### config.mk
export PLATFORM = asap7
export DESIGN_NAME = i2c_target_regs_flat
export DESIGN_NICKNAME = d
export VERILOG_FILES = /design/src/rtl/i2c_target_regs_if.sv /design/src/rtl/i2c_target_regs.sv /design/src/flat_wrapper.sv
export SDC_FILE = /design/constraint.sdc
export NUM_CORES = 1
export LEC_CHECK = 0
export ABC_AREA = 1
export BUFFER_PORTS_ARGS = -buffer_cell BUFx4_ASAP7_75t_R
export CORE_ASPECT_RATIO = 0.5
export CORE_MARGIN = 3
export CORE_UTILIZATION = 40
export CORNER = BC
export CTS_BUF_LIST = BUFx8_ASAP7_75t_R
export CTS_CLUSTER_SIZE = 24
export DETAILED_ROUTE_END_ITERATION = 10
export GPL_TIMING_DRIVEN = 0
export PLACE_DENSITY = 0.68
export SLEW_MARGIN = 25
export SYNTH_ARGS = -nofsm -noshare
export SYNTH_HDL_FRONTEND = slang
export SYNTH_SLANG_ARGS = --single-unit
### constraint.sdc
# times in ps, capacitances in fF
create_clock -name clk -period 390 [get_ports clk]
set_clock_uncertainty 5 [all_clocks]
set_input_delay 39 -clock clk [delete_from_list [all_inputs] [get_ports clk]]
set_output_delay 39 -clock clk [all_outputs]
set_load 10 [all_outputs]
### src/rtl/i2c_target_regs_if.sv
// Pad-side and local-fabric signal bundle of the I2C target register block.
// The slave modport is the target's view; master is the view of whoever drives the pads and local port.
interface i2c_target_regs_if #(
    parameter int unsigned ADDR_W = 4
);
    logic              scl_in;
    logic              sda_in;
    logic              sda_oe;
    logic              reg_wr_valid;
    logic [ADDR_W-1:0] reg_wr_addr;
    logic [7:0]        reg_wr_data;
    logic [ADDR_W-1:0] local_addr;
    logic [7:0]        local_rdata;
    logic              local_we;
    logic [7:0]        local_wdata;
    logic              busy;

    modport slave (
        input  scl_in, sda_in, local_addr, local_we, local_wdata,
        output sda_oe, reg_wr_valid, reg_wr_addr, reg_wr_data, local_rdata, busy
    );

    modport master (
        output scl_in, sda_in, local_addr, local_we, local_wdata,
        input  sda_oe, reg_wr_valid, reg_wr_addr, reg_wr_data, local_rdata, busy
    );
endinterface

### src/rtl/i2c_target_regs.sv
// I2C target with a 2^ADDR_W x 8 register file (pointer-then-data protocol) plus a local access port.
// Optional macro I2C_TARGET_GLITCH_FILTER_EN adds a 4-sample stability filter on SCL/SDA.
module i2c_target_regs #(
    parameter logic [6:0]  TARGET_ADDR = 7'h50,
    parameter int unsigned ADDR_W      = 4
) (
    input  logic              clk,
    input  logic              rst_b,
    i2c_target_regs_if.slave  bus
);
    localparam int unsigned DEPTH = 1 << ADDR_W;

    typedef enum logic [3:0] {
        S_IDLE,
        S_ADDR,
        S_ADDR_ACK,
        S_PTR,
        S_WACK,
        S_WDATA,
        S_RDATA,
        S_RACK,
        S_IGNORE
    } state_t;

    logic [1:0] scl_sync_q, sda_sync_q;
    logic       scl_cur, sda_cur;
    logic       scl_prev_q, sda_prev_q;

`ifdef I2C_TARGET_GLITCH_FILTER_EN
    logic [2:0] scl_hist_q, sda_hist_q;

    // Filtered value is combinational so the extra latency is exactly the 3 history samples.
    always_comb begin
        scl_cur = scl_prev_q;
        sda_cur = sda_prev_q;
        if ((&{scl_sync_q[1], scl_hist_q}) || !(|{scl_sync_q[1], scl_hist_q})) scl_cur = scl_sync_q[1];
        if ((&{sda_sync_q[1], sda_hist_q}) || !(|{sda_sync_q[1], sda_hist_q})) sda_cur = sda_sync_q[1];
    end

    always_ff @(posedge clk or negedge rst_b) begin
        if (!rst_b) begin
            scl_hist_q <= '1;
            sda_hist_q <= '1;
        end else begin
            scl_hist_q <= {scl_hist_q[1:0], scl_sync_q[1]};
            sda_hist_q <= {sda_hist_q[1:0], sda_sync_q[1]};
        end
    end
`else
    assign scl_cur = scl_sync_q[1];
    assign sda_cur = sda_sync_q[1];
`endif

    // Idle-high reset of the conditioning flops avoids a false edge out of reset.
    always_ff @(posedge clk or negedge rst_b) begin
        if (!rst_b) begin
            scl_sync_q <= '1;
            sda_sync_q <= '1;
            scl_prev_q <= 1'b1;
            sda_prev_q <= 1'b1;
        end else begin
            scl_sync_q <= {scl_sync_q[0], bus.scl_in};
            sda_sync_q <= {sda_sync_q[0], bus.sda_in};
            scl_prev_q <= scl_cur;
            sda_prev_q <= sda_cur;
        end
    end

    logic scl_rise, scl_fall, bus_start, bus_stop;
    assign scl_rise  =  scl_cur & ~scl_prev_q;
    assign scl_fall  = ~scl_cur &  scl_prev_q;
    assign bus_start =  scl_cur &  scl_prev_q &  sda_prev_q & ~sda_cur;
    assign bus_stop  =  scl_cur &  scl_prev_q & ~sda_prev_q &  sda_cur;

    state_t            state_q, state_d;
    logic [7:0]        shift_q, shift_d;
    logic [3:0]        cnt_q, cnt_d;
    logic [ADDR_W-1:0] ptr_q, ptr_d;
    logic              rw_q, rw_d;
    logic              ack_q, ack_d;
    logic              oe_q, oe_d;
    logic              busy_q, busy_d;
    logic              wr_valid_q, wr_valid_d;
    logic [ADDR_W-1:0] wr_addr_q, wr_addr_d;
    logic [7:0]        wr_data_q, wr_data_d;
    logic              rf_we;
    logic [7:0]        regs_q [DEPTH];
    logic [7:0]        rd_byte;

    assign rd_byte = regs_q[ptr_q];

    always_comb begin
        state_d    = state_q;
        shift_d    = shift_q;
        cnt_d      = cnt_q;
        ptr_d      = ptr_q;
        rw_d       = rw_q;
        ack_d      = ack_q;
        oe_d       = oe_q;
        busy_d     = busy_q;
        wr_valid_d = 1'b0;
        wr_addr_d  = wr_addr_q;
        wr_data_d  = wr_data_q;
        rf_we      = 1'b0;

        if (bus_start) begin
            state_d = S_ADDR;
            cnt_d   = '0;
            busy_d  = 1'b0;
            oe_d    = 1'b0;
        end else if (bus_stop) begin
            state_d = S_IDLE;
            busy_d  = 1'b0;
            oe_d    = 1'b0;
        end else begin
            case (state_q)
                S_ADDR, S_PTR, S_WDATA: begin
                    if (scl_rise && cnt_q != 4'd8) begin
                        shift_d = {shift_q[6:0], sda_cur};
                        cnt_d   = cnt_q + 4'd1;
                    end else if (scl_fall && cnt_q == 4'd8) begin
                        oe_d    = 1'b1;
                        state_d = S_WACK;
                        if (state_q == S_ADDR) begin
                            if (shift_q[7:1] == TARGET_ADDR) begin
                                busy_d  = 1'b1;
                                rw_d    = shift_q[0];
                                state_d = S_ADDR_ACK;
                            end else begin
                                oe_d    = 1'b0;
                                state_d = S_IGNORE;
                            end
                        end else if (state_q == S_PTR) begin
                            ptr_d = shift_q[ADDR_W-1:0];
                        end else begin
                            rf_we      = 1'b1;
                            wr_valid_d = 1'b1;
                            wr_addr_d  = ptr_q;
                            wr_data_d  = shift_q;
                            ptr_d      = ptr_q + ADDR_W'(1);
                        end
                    end
                end
                S_ADDR_ACK: begin
                    if (scl_fall) begin
                        cnt_d = '0;
                        if (rw_q) begin
                            shift_d = rd_byte;
                            ptr_d   = ptr_q + ADDR_W'(1);
                            oe_d    = ~rd_byte[7];
                            state_d = S_RDATA;
                        end else begin
                            oe_d    = 1'b0;
                            state_d = S_PTR;
                        end
                    end
                end
                S_WACK: begin
                    if (scl_fall) begin
                        oe_d    = 1'b0;
                        cnt_d   = '0;
                        state_d = S_WDATA;
                    end
                end
                S_RDATA: begin
                    if (scl_rise) begin
                        cnt_d = cnt_q + 4'd1;
                    end else if (scl_fall && cnt_q == 4'd8) begin
                        oe_d    = 1'b0;
                        cnt_d   = '0;
                        state_d = S_RACK;
                    end else if (scl_fall && cnt_q != 4'd0) begin
                        shift_d = {shift_q[6:0], 1'b0};
                        oe_d    = ~shift_q[6];
                    end
                end
                S_RACK: begin
                    if (scl_rise) begin
                        ack_d = ~sda_cur;
                        cnt_d = 4'd1;
                    end else if (scl_fall && cnt_q == 4'd1) begin
                        cnt_d = '0;
                        if (ack_q) begin
                            shift_d = rd_byte;
                            ptr_d   = ptr_q + ADDR_W'(1);
                            oe_d    = ~rd_byte[7];
                            state_d = S_RDATA;
                        end else begin
                            state_d = S_IGNORE;
                        end
                    end
                end
                S_IGNORE: oe_d = 1'b0;
                default:  state_d = S_IDLE;
            endcase
        end
    end

    always_ff @(posedge clk or negedge rst_b) begin
        if (!rst_b) begin
            state_q    <= S_IDLE;
            shift_q    <= '0;
            cnt_q      <= '0;
            ptr_q      <= '0;
            rw_q       <= 1'b0;
            ack_q      <= 1'b0;
            oe_q       <= 1'b0;
            busy_q     <= 1'b0;
            wr_valid_q <= 1'b0;
            wr_addr_q  <= '0;
            wr_data_q  <= '0;
        end else begin
            state_q    <= state_d;
            shift_q    <= shift_d;
            cnt_q      <= cnt_d;
            ptr_q      <= ptr_d;
            rw_q       <= rw_d;
            ack_q      <= ack_d;
            oe_q       <= oe_d;
            busy_q     <= busy_d;
            wr_valid_q <= wr_valid_d;
            wr_addr_q  <= wr_addr_d;
            wr_data_q  <= wr_data_d;
        end
    end

    // An I2C write to an index shadows a same-cycle local write to that index only.
    always_ff @(posedge clk or negedge rst_b) begin
        if (!rst_b) begin
            for (int unsigned i = 0; i < DEPTH; i++) regs_q[i] <= '0;
        end else begin
            for (int unsigned i = 0; i < DEPTH; i++) begin
                if (rf_we && ptr_q == ADDR_W'(i))
                    regs_q[i] <= shift_q;
                else if (bus.local_we && bus.local_addr == ADDR_W'(i))
                    regs_q[i] <= bus.local_wdata;
            end
        end
    end

    assign bus.sda_oe       = oe_q;
    assign bus.busy         = busy_q;
    assign bus.reg_wr_valid = wr_valid_q;
    assign bus.reg_wr_addr  = wr_addr_q;
    assign bus.reg_wr_data  = wr_data_q;
    assign bus.local_rdata  = regs_q[bus.local_addr];
endmodule

### src/flat_wrapper.sv
// flat-port wrapper written by rule: the top's interface ports become plain ports
module i2c_target_regs_flat 
#(
    parameter logic [6:0]  TARGET_ADDR = 7'h50,
    parameter int unsigned ADDR_W      = 4
)
  (clk, rst_b, bus_scl_in, bus_sda_in, bus_local_addr, bus_local_we, bus_local_wdata, bus_sda_oe, bus_reg_wr_valid, bus_reg_wr_addr, bus_reg_wr_data, bus_local_rdata, bus_busy);
  i2c_target_regs_if #(.ADDR_W(ADDR_W)) bus_i ();
  input  logic clk;
  input  logic rst_b;
  input wire logic [$bits(bus_i.scl_in)-1:0] bus_scl_in;
  input wire logic [$bits(bus_i.sda_in)-1:0] bus_sda_in;
  input wire logic [$bits(bus_i.local_addr)-1:0] bus_local_addr;
  input wire logic [$bits(bus_i.local_we)-1:0] bus_local_we;
  input wire logic [$bits(bus_i.local_wdata)-1:0] bus_local_wdata;
  output wire logic [$bits(bus_i.sda_oe)-1:0] bus_sda_oe;
  output wire logic [$bits(bus_i.reg_wr_valid)-1:0] bus_reg_wr_valid;
  output wire logic [$bits(bus_i.reg_wr_addr)-1:0] bus_reg_wr_addr;
  output wire logic [$bits(bus_i.reg_wr_data)-1:0] bus_reg_wr_data;
  output wire logic [$bits(bus_i.local_rdata)-1:0] bus_local_rdata;
  output wire logic [$bits(bus_i.busy)-1:0] bus_busy;
  assign bus_i.scl_in = bus_scl_in;
  assign bus_i.sda_in = bus_sda_in;
  assign bus_i.local_addr = bus_local_addr;
  assign bus_i.local_we = bus_local_we;
  assign bus_i.local_wdata = bus_local_wdata;
  assign bus_sda_oe = bus_i.sda_oe;
  assign bus_reg_wr_valid = bus_i.reg_wr_valid;
  assign bus_reg_wr_addr = bus_i.reg_wr_addr;
  assign bus_reg_wr_data = bus_i.reg_wr_data;
  assign bus_local_rdata = bus_i.local_rdata;
  assign bus_busy = bus_i.busy;
  i2c_target_regs #(.TARGET_ADDR(TARGET_ADDR), .ADDR_W(ADDR_W)) u_core (.clk(clk), .rst_b(rst_b), .bus(bus_i));
endmodule
==> results.sh, run 1 <==
export IMPL_routedWlPerCell_um=3.10
export IMPL_nets=1787
export IMPL_numCtsBuffers=17
export IMPL_reg2reg_to="u_core.regs_q[63]$_DFFE_PN0P_"
export IMPL_vdd_drop_max_v=0.00525
export IMPL_synth_compound_area_frac=0.326
export IMPL_track_usage=0.0874
export IMPL_cts_sinks=171
export IMPL_cp_num_cells=10
export IMPL_dp_hpwl_um=4470
export IMPL_ant_nets=0
export IMPL_cp_max_fo=10
export IMPL_worstPathRequired_ps=426
export IMPL_r2r_cells=10
export IMPL_area_growth_pct=10.9
export IMPL_drive_gt1_frac=0.172
export IMPL_crit_start="u_core.cnt_q[0]$_DFFE_PN0P_"
export IMPL_critPathKind="register to register"
export IMPL_maxCapViolCount=0
export IMPL_worstHoldPathType="input port to asynchronous set/reset pin"
export IMPL_period_share=0.785
export IMPL_p_total_mw=2.80
export IMPL_ff2ff_setup_slack_ps=84
export IMPL_hold_ws_ps=3.58
export IMPL_first_iter_violations=452
export IMPL_start_util=0.413
export IMPL_postCtsSetupRepairBufs=0
export IMPL_grt_max_degree=54
export IMPL_cts_tree="built"
export IMPL_path_cells="NAND2x2, NOR2x2, NAND2x2, NOR2x2, NAND2x2, INVx5, NAND2x2, NAND2x2, OR2x2, NAND2x2"
export IMPL_synth_xor_area_frac=0.00330
export IMPL_setup_viol=0
export IMPL_synth_area_um2=195
export IMPL_rsz0062_at_grt="false"
export IMPL_crit_end="u_core.regs_q[63]$_DFFE_PN0P_"
export IMPL_routed_wl_um=5970
export IMPL_diodes=0
export IMPL_arrival_ps=342
export IMPL_clk_pin_slew_ps=17
export IMPL_avgViaCountPerCell=8.23
export IMPL_critPathLaunchType="register"
export IMPL_synth_distinct_cells=33
export IMPL_ctsRootBufferMaster="BUFx8"
export IMPL_ys_warn_count=1
export IMPL_period_needed_ps=306
export IMPL_crit_buf_inv=1
export IMPL_cts_buffer_depth=2
export IMPL_hold_viol_final=0
export IMPL_fill_cells=2467
export IMPL_synth_comb_area_leader="compound AO/OA/AOI/OAI gates"
export IMPL_multi_input_area_um2=112
export IMPL_synth_async_reset_ratio=1.00
export IMPL_insertion_delay_ps=55
export IMPL_rows=56
export IMPL_ys_ff_latch=171
export IMPL_critPathSlowestCell="DFFASRHQNx1"
export IMPL_fmax_mhz=3270
export IMPL_synth_top_area_cell="DFFASRHQNx1"
export IMPL_drt_pass1_iter_count=4
export IMPL_die_w_um=37.2
export IMPL_netlist_top_cells_count="215 x INVx1, 195 x NAND2x1, 171 x DFFASRHQNx1"
export IMPL_syn_area_per_cell_um2=0.126
export IMPL_finalSetupTns_ps=0
export IMPL_status="finished clean"
export IMPL_numPortBuffers=32
export IMPL_grt_pass1_vias=13500
export IMPL_regArea_um2=64.8
export IMPL_slew_violations=0
export IMPL_htree_levels=4
export IMPL_worst_pin_slew_ps=125
export IMPL_stdcell_area_um2=216
export IMPL_r2r_start="u_core.cnt_q[0]$_DFFE_PN0P_"
export IMPL_placed_area_um2=210
export IMPL_dieArea_um2=803
export IMPL_synthAdderAreaFrac=0
export IMPL_yosysMostFrequentCell="INVx1"
export IMPL_slew_headroom=0.608
export IMPL_synthTopCellsByArea="DFFASRHQNx1 33%, OAI21x1 9.0%, NAND2x1 8.8%, AO22x1 7.3%, AOI21x1 6.2%"
export IMPL_pin_count=40
export IMPL_vias=15800
export IMPL_synth_top_area_share=0.333
export IMPL_yosysSeqAreaShare=0.333
export IMPL_synth_cells=1539
export IMPL_cpPeakStageDelay_ps=59
export IMPL_synth_simple_area_share=0.248
export IMPL_remaining_drc_errors=0
export IMPL_setup_worst_path_end_class="register"
export IMPL_place_gp_congestion=0.666
export IMPL_path_delay_family="simple AND/OR/NAND/NOR gates"
export IMPL_core_area_um2=471
export IMPL_grt_pass1_wl_um=8520
export IMPL_die_y_um=21.6
export IMPL_leakagePower_nw=109
export IMPL_power_density_nw_per_um2=13000
export IMPL_crit_path_frequent_cell="NAND2x2"
export IMPL_grt_overflow=0
export IMPL_synthFlopType="DFFASRHQNx1"
==> layer usage <==
metal / vias to the layer above / track usage / routed length, um
M1: 5445 / - / -
M2: 8785 / 0.200 / 2040
M3: 1443 / 0.170 / 2750
M4: 146 / 0.0349 / 978
M5: 10 / 0.0204 / 193
M6: 2 / 0 / 8
M7: - / 0 / 3
==> cell type report <==
class | count | share of cell area
clock buffers | 18 | 0.0146
tie cells | 171 | 0.0347
well taps | 141 | 0.0191
repair buffers | 42 | 0.0220
inverters | 226 | 0.0469
plain buffers | 96 | 0.0332
multi-input cells | 1045 | 0.521
clock inverters | 14 | 0.00811
flip-flops and latches | 171 | 0.300
==> what timing repair did <==
action	in CTS	in global routing
gates resized for setup	0	0
hold buffers	7	0
hold endpoints to repair	34	0
==> worst register-to-register path, delay by kind of cell (launching register included) <==
| family | cells | stage delay (ps) |
|---|---|---|
| simple gates | 9 | 212 |
| flops | 1 | 59 |
| buf+inv | 1 | 17 |
==> how the worst min path moves through the flow <==
stage | start | endpoint | slack (ps) | cells past startpoint
floorplan | rst_b | u_core.scl_prev_q$_DFF_PN1_ | 8 | 0
global placement | u_core.sda_sync_q[0]$_DFF_PN1_ | u_core.sda_sync_q[1]$_DFF_PN1_ | 27 | 1
detailed placement | u_core.sda_sync_q[0]$_DFF_PN1_ | u_core.sda_sync_q[1]$_DFF_PN1_ | 28 | 1
CTS | rst_b | u_core.regs_q[76]$_DFFE_PN0P_ | 3 | 3
global route | bus_scl_in | u_core.scl_sync_q[0]$_DFF_PN1_ | 4 | 3
finish | rst_b | u_core.regs_q[76]$_DFFE_PN0P_ | 4 | 3
==> cells by family after synthesis <==
logic type	Yosys count
flops	171
simple gates	496
buf+inv	322
compound gates	545
xor+xnor	4
other cells	1
==> report_power, final <==
group	leakage (nW)	internal [mW]	switching [mW]
sequential	19.1	0.713	0.101
combinational	86.0	0.463	1.00
clock	3.75	0.234	0.287
total	109	1.41	1.39
==> per-stage QoR <==
stage	instances	utilization	setup slack, ps
global placement	1882	0.445	95.1
finish	1924	0.458	83.9
floorplan	1709	-	124
CTS	1924	0.458	89.0
detailed placement	1885	0.447	93.6
global route	1924	0.458	72.7
==> cells in the final DEF, fill, tap and decap left out, types with 18 or more instances in the layout <==
cell type / instances
OAI22x1: 27
DFFASRHQNx1: 171
TIEHIx1: 171
AND2x2: 32
BUFx2: 98
AND4x1: 22
OA21x2: 64
NAND2x1: 195
AO21x1: 72
AO22x1: 109
BUFx4: 31
NOR2x1: 128
INVx1: 215
AOI21x1: 104
AND3x1: 41
BUFx8: 18
OAI21x1: 151
NOR3x1: 28
==> state kept, by name, summed over array words and instances, names as in the netlist, 2 cells and up <==
name,count
u_core.bus.reg_wr_data,8
u_core.scl_sync_q,2
u_core.bus.reg_wr_addr,4
u_core.ptr_q,4
u_core.regs_q,128
u_core.state_q,4
u_core.shift_q,8
u_core.sda_sync_q,2
u_core.cnt_q,4
(Power assumes the default switching activity.)
==> inputs of run 2 (changes only) <==
--- a/config.mk
+++ b/config.mk
@@ -15,7 +15,7 @@
 export CTS_CLUSTER_SIZE = 24
 export DETAILED_ROUTE_END_ITERATION = 10
 export GPL_TIMING_DRIVEN = 0
-export PLACE_DENSITY = 0.68
+export PLACE_DENSITY = 0.7
 export SLEW_MARGIN = 25
 export SYNTH_ARGS = -nofsm -noshare
 export SYNTH_HDL_FRONTEND = slang
==> constraint.sdc (replaced) <==
# times in ps, capacitances in fF
create_clock -name clk -period 280 [get_ports clk]
set_clock_uncertainty 5 [all_clocks]
set_input_delay 28 -clock clk [delete_from_list [all_inputs] [get_ports clk]]
set_output_delay 28 -clock clk [all_outputs]
set_load 10 [all_outputs]
==> run 2 against run 1 <==
Effect of this change:
- register-to-register slack got worse by 83 ps
- flip-flop and latch count unchanged
- hold slack improved by 2.1 ps
- non-clock buffer count increased by 26
- worst setup slack got worse by 83 ps
- power increased by 40%
- cell count increased by 1.4%
- maximum frequency increased by 9.5%
- critical path type unchanged
==> results.sh, run 2 (synthesis results as in run 1) <==
export IMPL_status="finished clean"
export IMPL_die_w_um=37.2
export IMPL_hold_viol_final=0
export IMPL_fill_cells=2453
export IMPL_insertion_delay_ps=53
export IMPL_finalSetupTns_ps=0
export IMPL_fmax_mhz=3580
export IMPL_layout_cells_non_filler=1950
export IMPL_period_needed_ps=279
export IMPL_cts_sinks=171
export IMPL_final_core_util=0.465
export IMPL_power_frac_comb=0.528
export IMPL_avgViaCountPerCell=8.18
export IMPL_remaining_drc_errors=0
export IMPL_largest_register="u_core.regs_q"
export IMPL_arrival_ps=310
export IMPL_rsz0062_at_grt="true"
export IMPL_power_density_nw_per_um2=17900
export IMPL_first_iter_violations=466
export IMPL_vdd_drop_max_v=0.00727
export IMPL_track_usage=0.0861
export IMPL_grt_overflow=0
export IMPL_hold_ws_ps=5.72
export IMPL_worst_pin_slew_ps=120
export IMPL_worstHoldPathType="input port to asynchronous set/reset pin"
export IMPL_leakagePower_nw=113
export IMPL_drive_gt1_frac=0.191
export IMPL_cts_tree="built"
export IMPL_numPortBuffers=32
export IMPL_grt_pass1_vias=13500
export IMPL_diodes=0
export IMPL_worstPathRequired_ps=311
export IMPL_grt_pass1_wl_um=8450
export IMPL_routed_wl_um=5900
export IMPL_cts_buffer_depth=2
export IMPL_die_y_um=21.6
export IMPL_ant_nets=0
export IMPL_period_share=0.998
export IMPL_critPathKind="register to register"
export IMPL_dp_cells=1885
export IMPL_ctsRootBufferMaster="BUFx8"
export IMPL_critPathLaunchType="register"
export IMPL_dieArea_um2=803
export IMPL_clk_pin_slew_ps=16
export IMPL_vias=16000
export IMPL_maxCapViolCount=0
export IMPL_setup_worst_path_end_class="register"
export IMPL_slew_violations=0
export IMPL_start_util=0.413
export IMPL_grt_max_degree=52
export IMPL_dp_hpwl_um=4440
export IMPL_slew_headroom=0.626
export IMPL_routedWlPerCell_um=3.02
export IMPL_p_total_mw=3.92
export IMPL_final_cell_mix="208 x INVx1, 192 x NAND2x1, 171 x DFFASRHQNx1, 171 x TIEHIx1, 151 x OAI21x1"
export IMPL_p_int_mw=1.98
export IMPL_p_clk_frac=0.184
export IMPL_largest_reg_flops=128
export IMPL_power_switching_mw=1.94
export IMPL_setup_viol=0
export IMPL_place_gp_congestion=0.650
export IMPL_core_area_um2=471
export IMPL_swShare=0.494
export IMPL_area_growth_pct=12.5
export IMPL_drt_pass1_iter_count=4
export IMPL_cp_max_fo=9
export IMPL_numCtsBuffers=17
export IMPL_rows=56
export IMPL_layout_commonest_cell="INVx1"
export IMPL_pin_count=40
export IMPL_htree_levels=4
export IMPL_nets=1813
export IMPL_seqPwrFrac=0.288
==> run 2: area by class of cell <==
class	count	area (um^2)	area share
tie	171	7.48	0.0342
clock inverter	14	1.97	0.00899
multi-input combinational	1045	113	0.516
sequential	171	64.8	0.296
buffer	96	7.22	0.0330
timing repair buffer	68	7.06	0.0322
inverter	226	10.2	0.0467
tap	141	4.11	0.0188
clock buffer	18	3.15	0.0144
==> run 2: worst paths after layout <==
path	cells after the start	from	slack, ps	end
max in group asynchronous	5	rst_b	140	u_core.scl_sync_q[0]$_DFF_PN1_
min	4	rst_b	6	u_core.regs_q[97]$_DFFE_PN0P_
min in group clk	4	bus_local_wdata[4]	7	u_core.regs_q[4]$_DFFE_PN0P_
min reg2reg	1	u_core.scl_sync_q[0]$_DFF_PN1_	26	u_core.scl_sync_q[1]$_DFF_PN1_
max	10	u_core.scl_sync_q[1]$_DFF_PN1_	0.5	u_core.regs_q[125]$_DFFE_PN0P_
max reg2reg	10	u_core.scl_sync_q[1]$_DFF_PN1_	0.5	u_core.regs_q[125]$_DFFE_PN0P_
==> run 2: metrics by stage <==
stage	area (um^2)	setup slack (ps)
after floorplan	202	14.0
after CTS	217	-1.36
after detailed placement	210	-16.4
after global routing	219	-5.11
after global placement	209	-15.2
final	219	0.538
==> run 2: timing repair <==
| action | in CTS | in global routing |
|---|---|---|
| setup buffers | 8 | 16 |
| setup endpoints to repair | 39 | 76 |
| pin swaps | 3 | 6 |
| gates resized for setup | 2 | 14 |
| hold buffers | 9 | 0 |
| hold endpoints to repair | 30 | 0 |
==> run 2: critical path, cell delays in order, from the launching register on <==
cell and delay, ps:
DFFASRHQNx1 50, INVx3 13, NOR2x2 17, INVx1 14, NOR3x1 17, NAND2x2 22
NOR2x2 17, NAND2x2 25, NOR2x1 38, NAND2x1 17, OA21x2 18
==> run 2: power groups by stage <==
stage                     logic (mW)  clock network [mW]  registers, mW
after floorplan                 1.62                   0           1.13
after global placement          1.98                   0           1.15
after detailed placement        1.99                   0           1.15
after CTS                       2.01               0.725           1.13
after global routing            2.12               0.751           1.13
final                           2.07               0.722           1.13
==> run 2: metal layers <==
layer,track usage,vias to the layer above,wire [um]
M1,-,5496,-
M6,0.00472,0,18
M4,0.0360,138,1010
M3,0.168,1428,2740
M7,0.000213,-,0
M2,0.195,8882,1950
M5,0.0177,6,169
==> inputs of run 3 (changes only) <==
--- a/config.mk
+++ b/config.mk
@@ -5,10 +5,10 @@
 export SDC_FILE = /design/constraint.sdc
 export NUM_CORES = 1
 export LEC_CHECK = 0
-export ABC_AREA = 1
+export ABC_AREA = 0
 export BUFFER_PORTS_ARGS = -buffer_cell BUFx4_ASAP7_75t_R
 export CORE_ASPECT_RATIO = 0.5
-export CORE_MARGIN = 3
+export CORE_MARGIN = 2.5
 export CORE_UTILIZATION = 40
 export CORNER = BC
 export CTS_BUF_LIST = BUFx8_ASAP7_75t_R
==> run 3 against run 2 <==
Effect of this change:
- count of clock-buffer cells in the layout down 1
- critical path depth is 1 lower
- worst setup slack better by 1.1 ps
- largest cell class unchanged
==> results.sh, run 3 <==
export IMPL_largest_register="u_core.regs_q"
export IMPL_synth_async_reset_ratio=1.00
export IMPL_fill_cells=2391
export IMPL_synth_top_area_cell="DFFASRHQNx1"
export IMPL_pin_count=40
export IMPL_remaining_drc_errors=0
export IMPL_grt_overflow=0
export IMPL_cts_sinks=171
export IMPL_hold_ws_ps=8.07
export IMPL_synthTopCellsByArea="DFFASRHQNx1 35%, OA211x2 13%, NAND2x1 13%, AOI21x1 6.2%, BUFx2 5.3%"
export IMPL_cp_max_fo=9
export IMPL_rsz0062_at_grt="true"
export IMPL_power_density_nw_per_um2=18900
export IMPL_htree_levels=4
export IMPL_p_clk_frac=0.190
export IMPL_vias=16300
export IMPL_insertion_delay_ps=55
export IMPL_layout_commonest_cell="NAND2x1"
export IMPL_core_area_um2=452
export IMPL_worstHoldPathType="input port to register"
export IMPL_fmax_mhz=3590
export IMPL_slew_headroom=0.543
export IMPL_dp_hpwl_um=4290
export IMPL_p_total_mw=3.99
export IMPL_first_iter_violations=614
export IMPL_wl_m4_um=983
export IMPL_cts_tree="built"
export IMPL_netlist_top_cells_count="267 x NAND2x1, 201 x OA211x2, 171 x DFFASRHQNx1"
export IMPL_setup_viol=0
export IMPL_cts_buffer_depth=2
export IMPL_dr_max_layer_used="M7"
export IMPL_final_cell_mix="265 x NAND2x1, 201 x OA211x2, 171 x DFFASRHQNx1, 171 x TIEHIx1, 137 x BUFx2"
export IMPL_die_w_um=35.5
export IMPL_routedWlPerCell_um=3.21
export IMPL_seqPwrFrac=0.318
export IMPL_numCtsBuffers=17
export IMPL_die_y_um=20.3
export IMPL_worstPathRequired_ps=313
export IMPL_largest_reg_flops=128
export IMPL_ctsRootBufferMaster="BUFx8"
export IMPL_final_core_util=0.466
export IMPL_critPathKind="register to register"
export IMPL_stdcell_area_um2=211
export IMPL_drt_pass1_iter_count=5
export IMPL_syn_area_per_cell_um2=0.126
export IMPL_dr_wl_m3_um=2780
export IMPL_synth_cells=1476
export IMPL_rows=55
export IMPL_power_switching_mw=1.72
export IMPL_grt_pass1_vias=13200
export IMPL_wl_m2_um=2020
export IMPL_worst_pin_slew_ps=146
export IMPL_numPortBuffers=28
export IMPL_setup_worst_path_end_class="register"
export IMPL_place_gp_congestion=0.640
export IMPL_status="finished clean"
export IMPL_power_frac_comb=0.492
export IMPL_track_usage=0.0959
export IMPL_vdd_drop_max_v=0.00526
export IMPL_synth_top_area_share=0.347
export IMPL_grt_max_degree=72
export IMPL_nets=1726
export IMPL_diodes=0
export IMPL_arrival_ps=311
export IMPL_period_share=0.994
export IMPL_avgViaCountPerCell=8.75
export IMPL_drive_gt1_frac=0.331
export IMPL_clk_pin_slew_ps=18
export IMPL_slew_violations=0
export IMPL_start_util=0.413
export IMPL_finalSetupTns_ps=0
export IMPL_synth_area_um2=187
export IMPL_synthFlopType="DFFASRHQNx1"
export IMPL_dieArea_um2=721
export IMPL_yosysSeqAreaShare=0.347
export IMPL_leakagePower_nw=114
export IMPL_period_needed_ps=278
export IMPL_ys_warn_count=1
export IMPL_area_growth_pct=12.9
export IMPL_routed_wl_um=5960
export IMPL_synth_distinct_cells=37
export IMPL_ys_ff_latch=171
export IMPL_p_int_mw=2.27
export IMPL_hold_viol_final=0
export IMPL_ant_nets=0
export IMPL_grt_pass1_wl_um=8410
export IMPL_swShare=0.432
export IMPL_yosysMostFrequentCell="NAND2x1"
export IMPL_placed_area_um2=202
export IMPL_maxCapViolCount=0
export IMPL_critPathLaunchType="register"
==> run 3: repair_timing <==
action                                  in CTS  in global routing
hold buffers                                10                  0
resized for setup                           14                 17
gates cloned                                 0                  1
endpoints found under the setup margin     126                113
setup buffers                                2                  3
hold endpoints to repair                    39                  0
pin swaps                                    4                  2
==> run 3: per-layer routing <==
| layer | vias up | GRT usage |
|---|---|---|
| M3 | 1592 | 0.186 |
| M1 | 5452 | - |
| M5 | 10 | 0.0206 |
| M2 | 9065 | 0.226 |
| M7 | - | 0 |
| M4 | 152 | 0.0343 |
| M6 | 2 | 0 |
==> run 3: area by class of cell <==
| class | count | area (um^2) | share of cell area |
|---|---|---|---|
| buffer | 151 | 12.8 | 0.0607 |
| sequential | 171 | 64.8 | 0.308 |
| clock buffer | 17 | 2.97 | 0.0141 |
| tie | 171 | 7.48 | 0.0355 |
| inverter | 126 | 5.66 | 0.0268 |
| clock inverter | 15 | 3.65 | 0.0173 |
| multi-input combinational | 1025 | 105 | 0.496 |
| tap | 138 | 4.02 | 0.0191 |
| timing repair buffer | 46 | 4.78 | 0.0227 |
==> run 3: logic make-up (layout without fill, tap and decap cells) <==
| kind of cell | Yosys count | in the layout | synth area share |
|---|---|---|---|
| compound gates | 522 | 522 | 0.315 |
| other cells | 1 | 171 | 0.000234 |
| simple gates | 500 | 500 | 0.240 |
| buf+inv | 279 | 355 | 0.0949 |
| flops | 171 | 171 | 0.347 |
| xor+xnor | 3 | 3 | 0.00258 |
==> run 3: power by group through the flow <==
stage	clock (mW)	sequential, mW	combinational [mW]
4_1_cts	0.759	1.26	1.92
2_1_floorplan	0	1.23	1.60
3_3_place_gp	0	1.28	1.89
5_1_grt	0.785	1.27	2.02
3_5_place_dp	0	1.28	1.90
6_report	0.757	1.27	1.96
==> run 3: critical path, cell delays in order, from the launching register on <==
cell,delay (ps)
DFFASRHQNx1,45
BUFx6f,16
NAND3x2,8
OR4x2,33
OR5x1,33
BUFx6f,18
BUFx12f,16
OR4x2,38
OA211x2,33
AOI21x1,9
==> run 3: path summary, 6_finish.rpt <==
kind | start | end | slack, ps | cells past startpoint
max | u_core.cnt_q[1]$_DFFE_PN0P_ | u_core.regs_q[66]$_DFFE_PN0P_ | 2 | 9
min in group asynchronous | rst_b | u_core.cnt_q[2]$_DFFE_PN0P_ | 10 | 5
max in group asynchronous | rst_b | u_core.regs_q[17]$_DFFE_PN0P_ | 156 | 6
min reg2reg | u_core.sda_sync_q[0]$_DFF_PN1_ | u_core.sda_sync_q[1]$_DFF_PN1_ | 27 | 1
max reg2reg | u_core.cnt_q[1]$_DFFE_PN0P_ | u_core.regs_q[66]$_DFFE_PN0P_ | 2 | 9
min | bus_scl_in | u_core.scl_sync_q[0]$_DFF_PN1_ | 8 | 4
==> run 3: per-stage QoR <==
stage / setup WS, ps / std cells
after floorplan: 10.9 / 1646
after global placement: -15.8 / 1812
after detailed placement: -16.0 / 1814
after CTS: 0.492 / 1856
after global routing: -3.58 / 1860
final: 1.62 / 1860
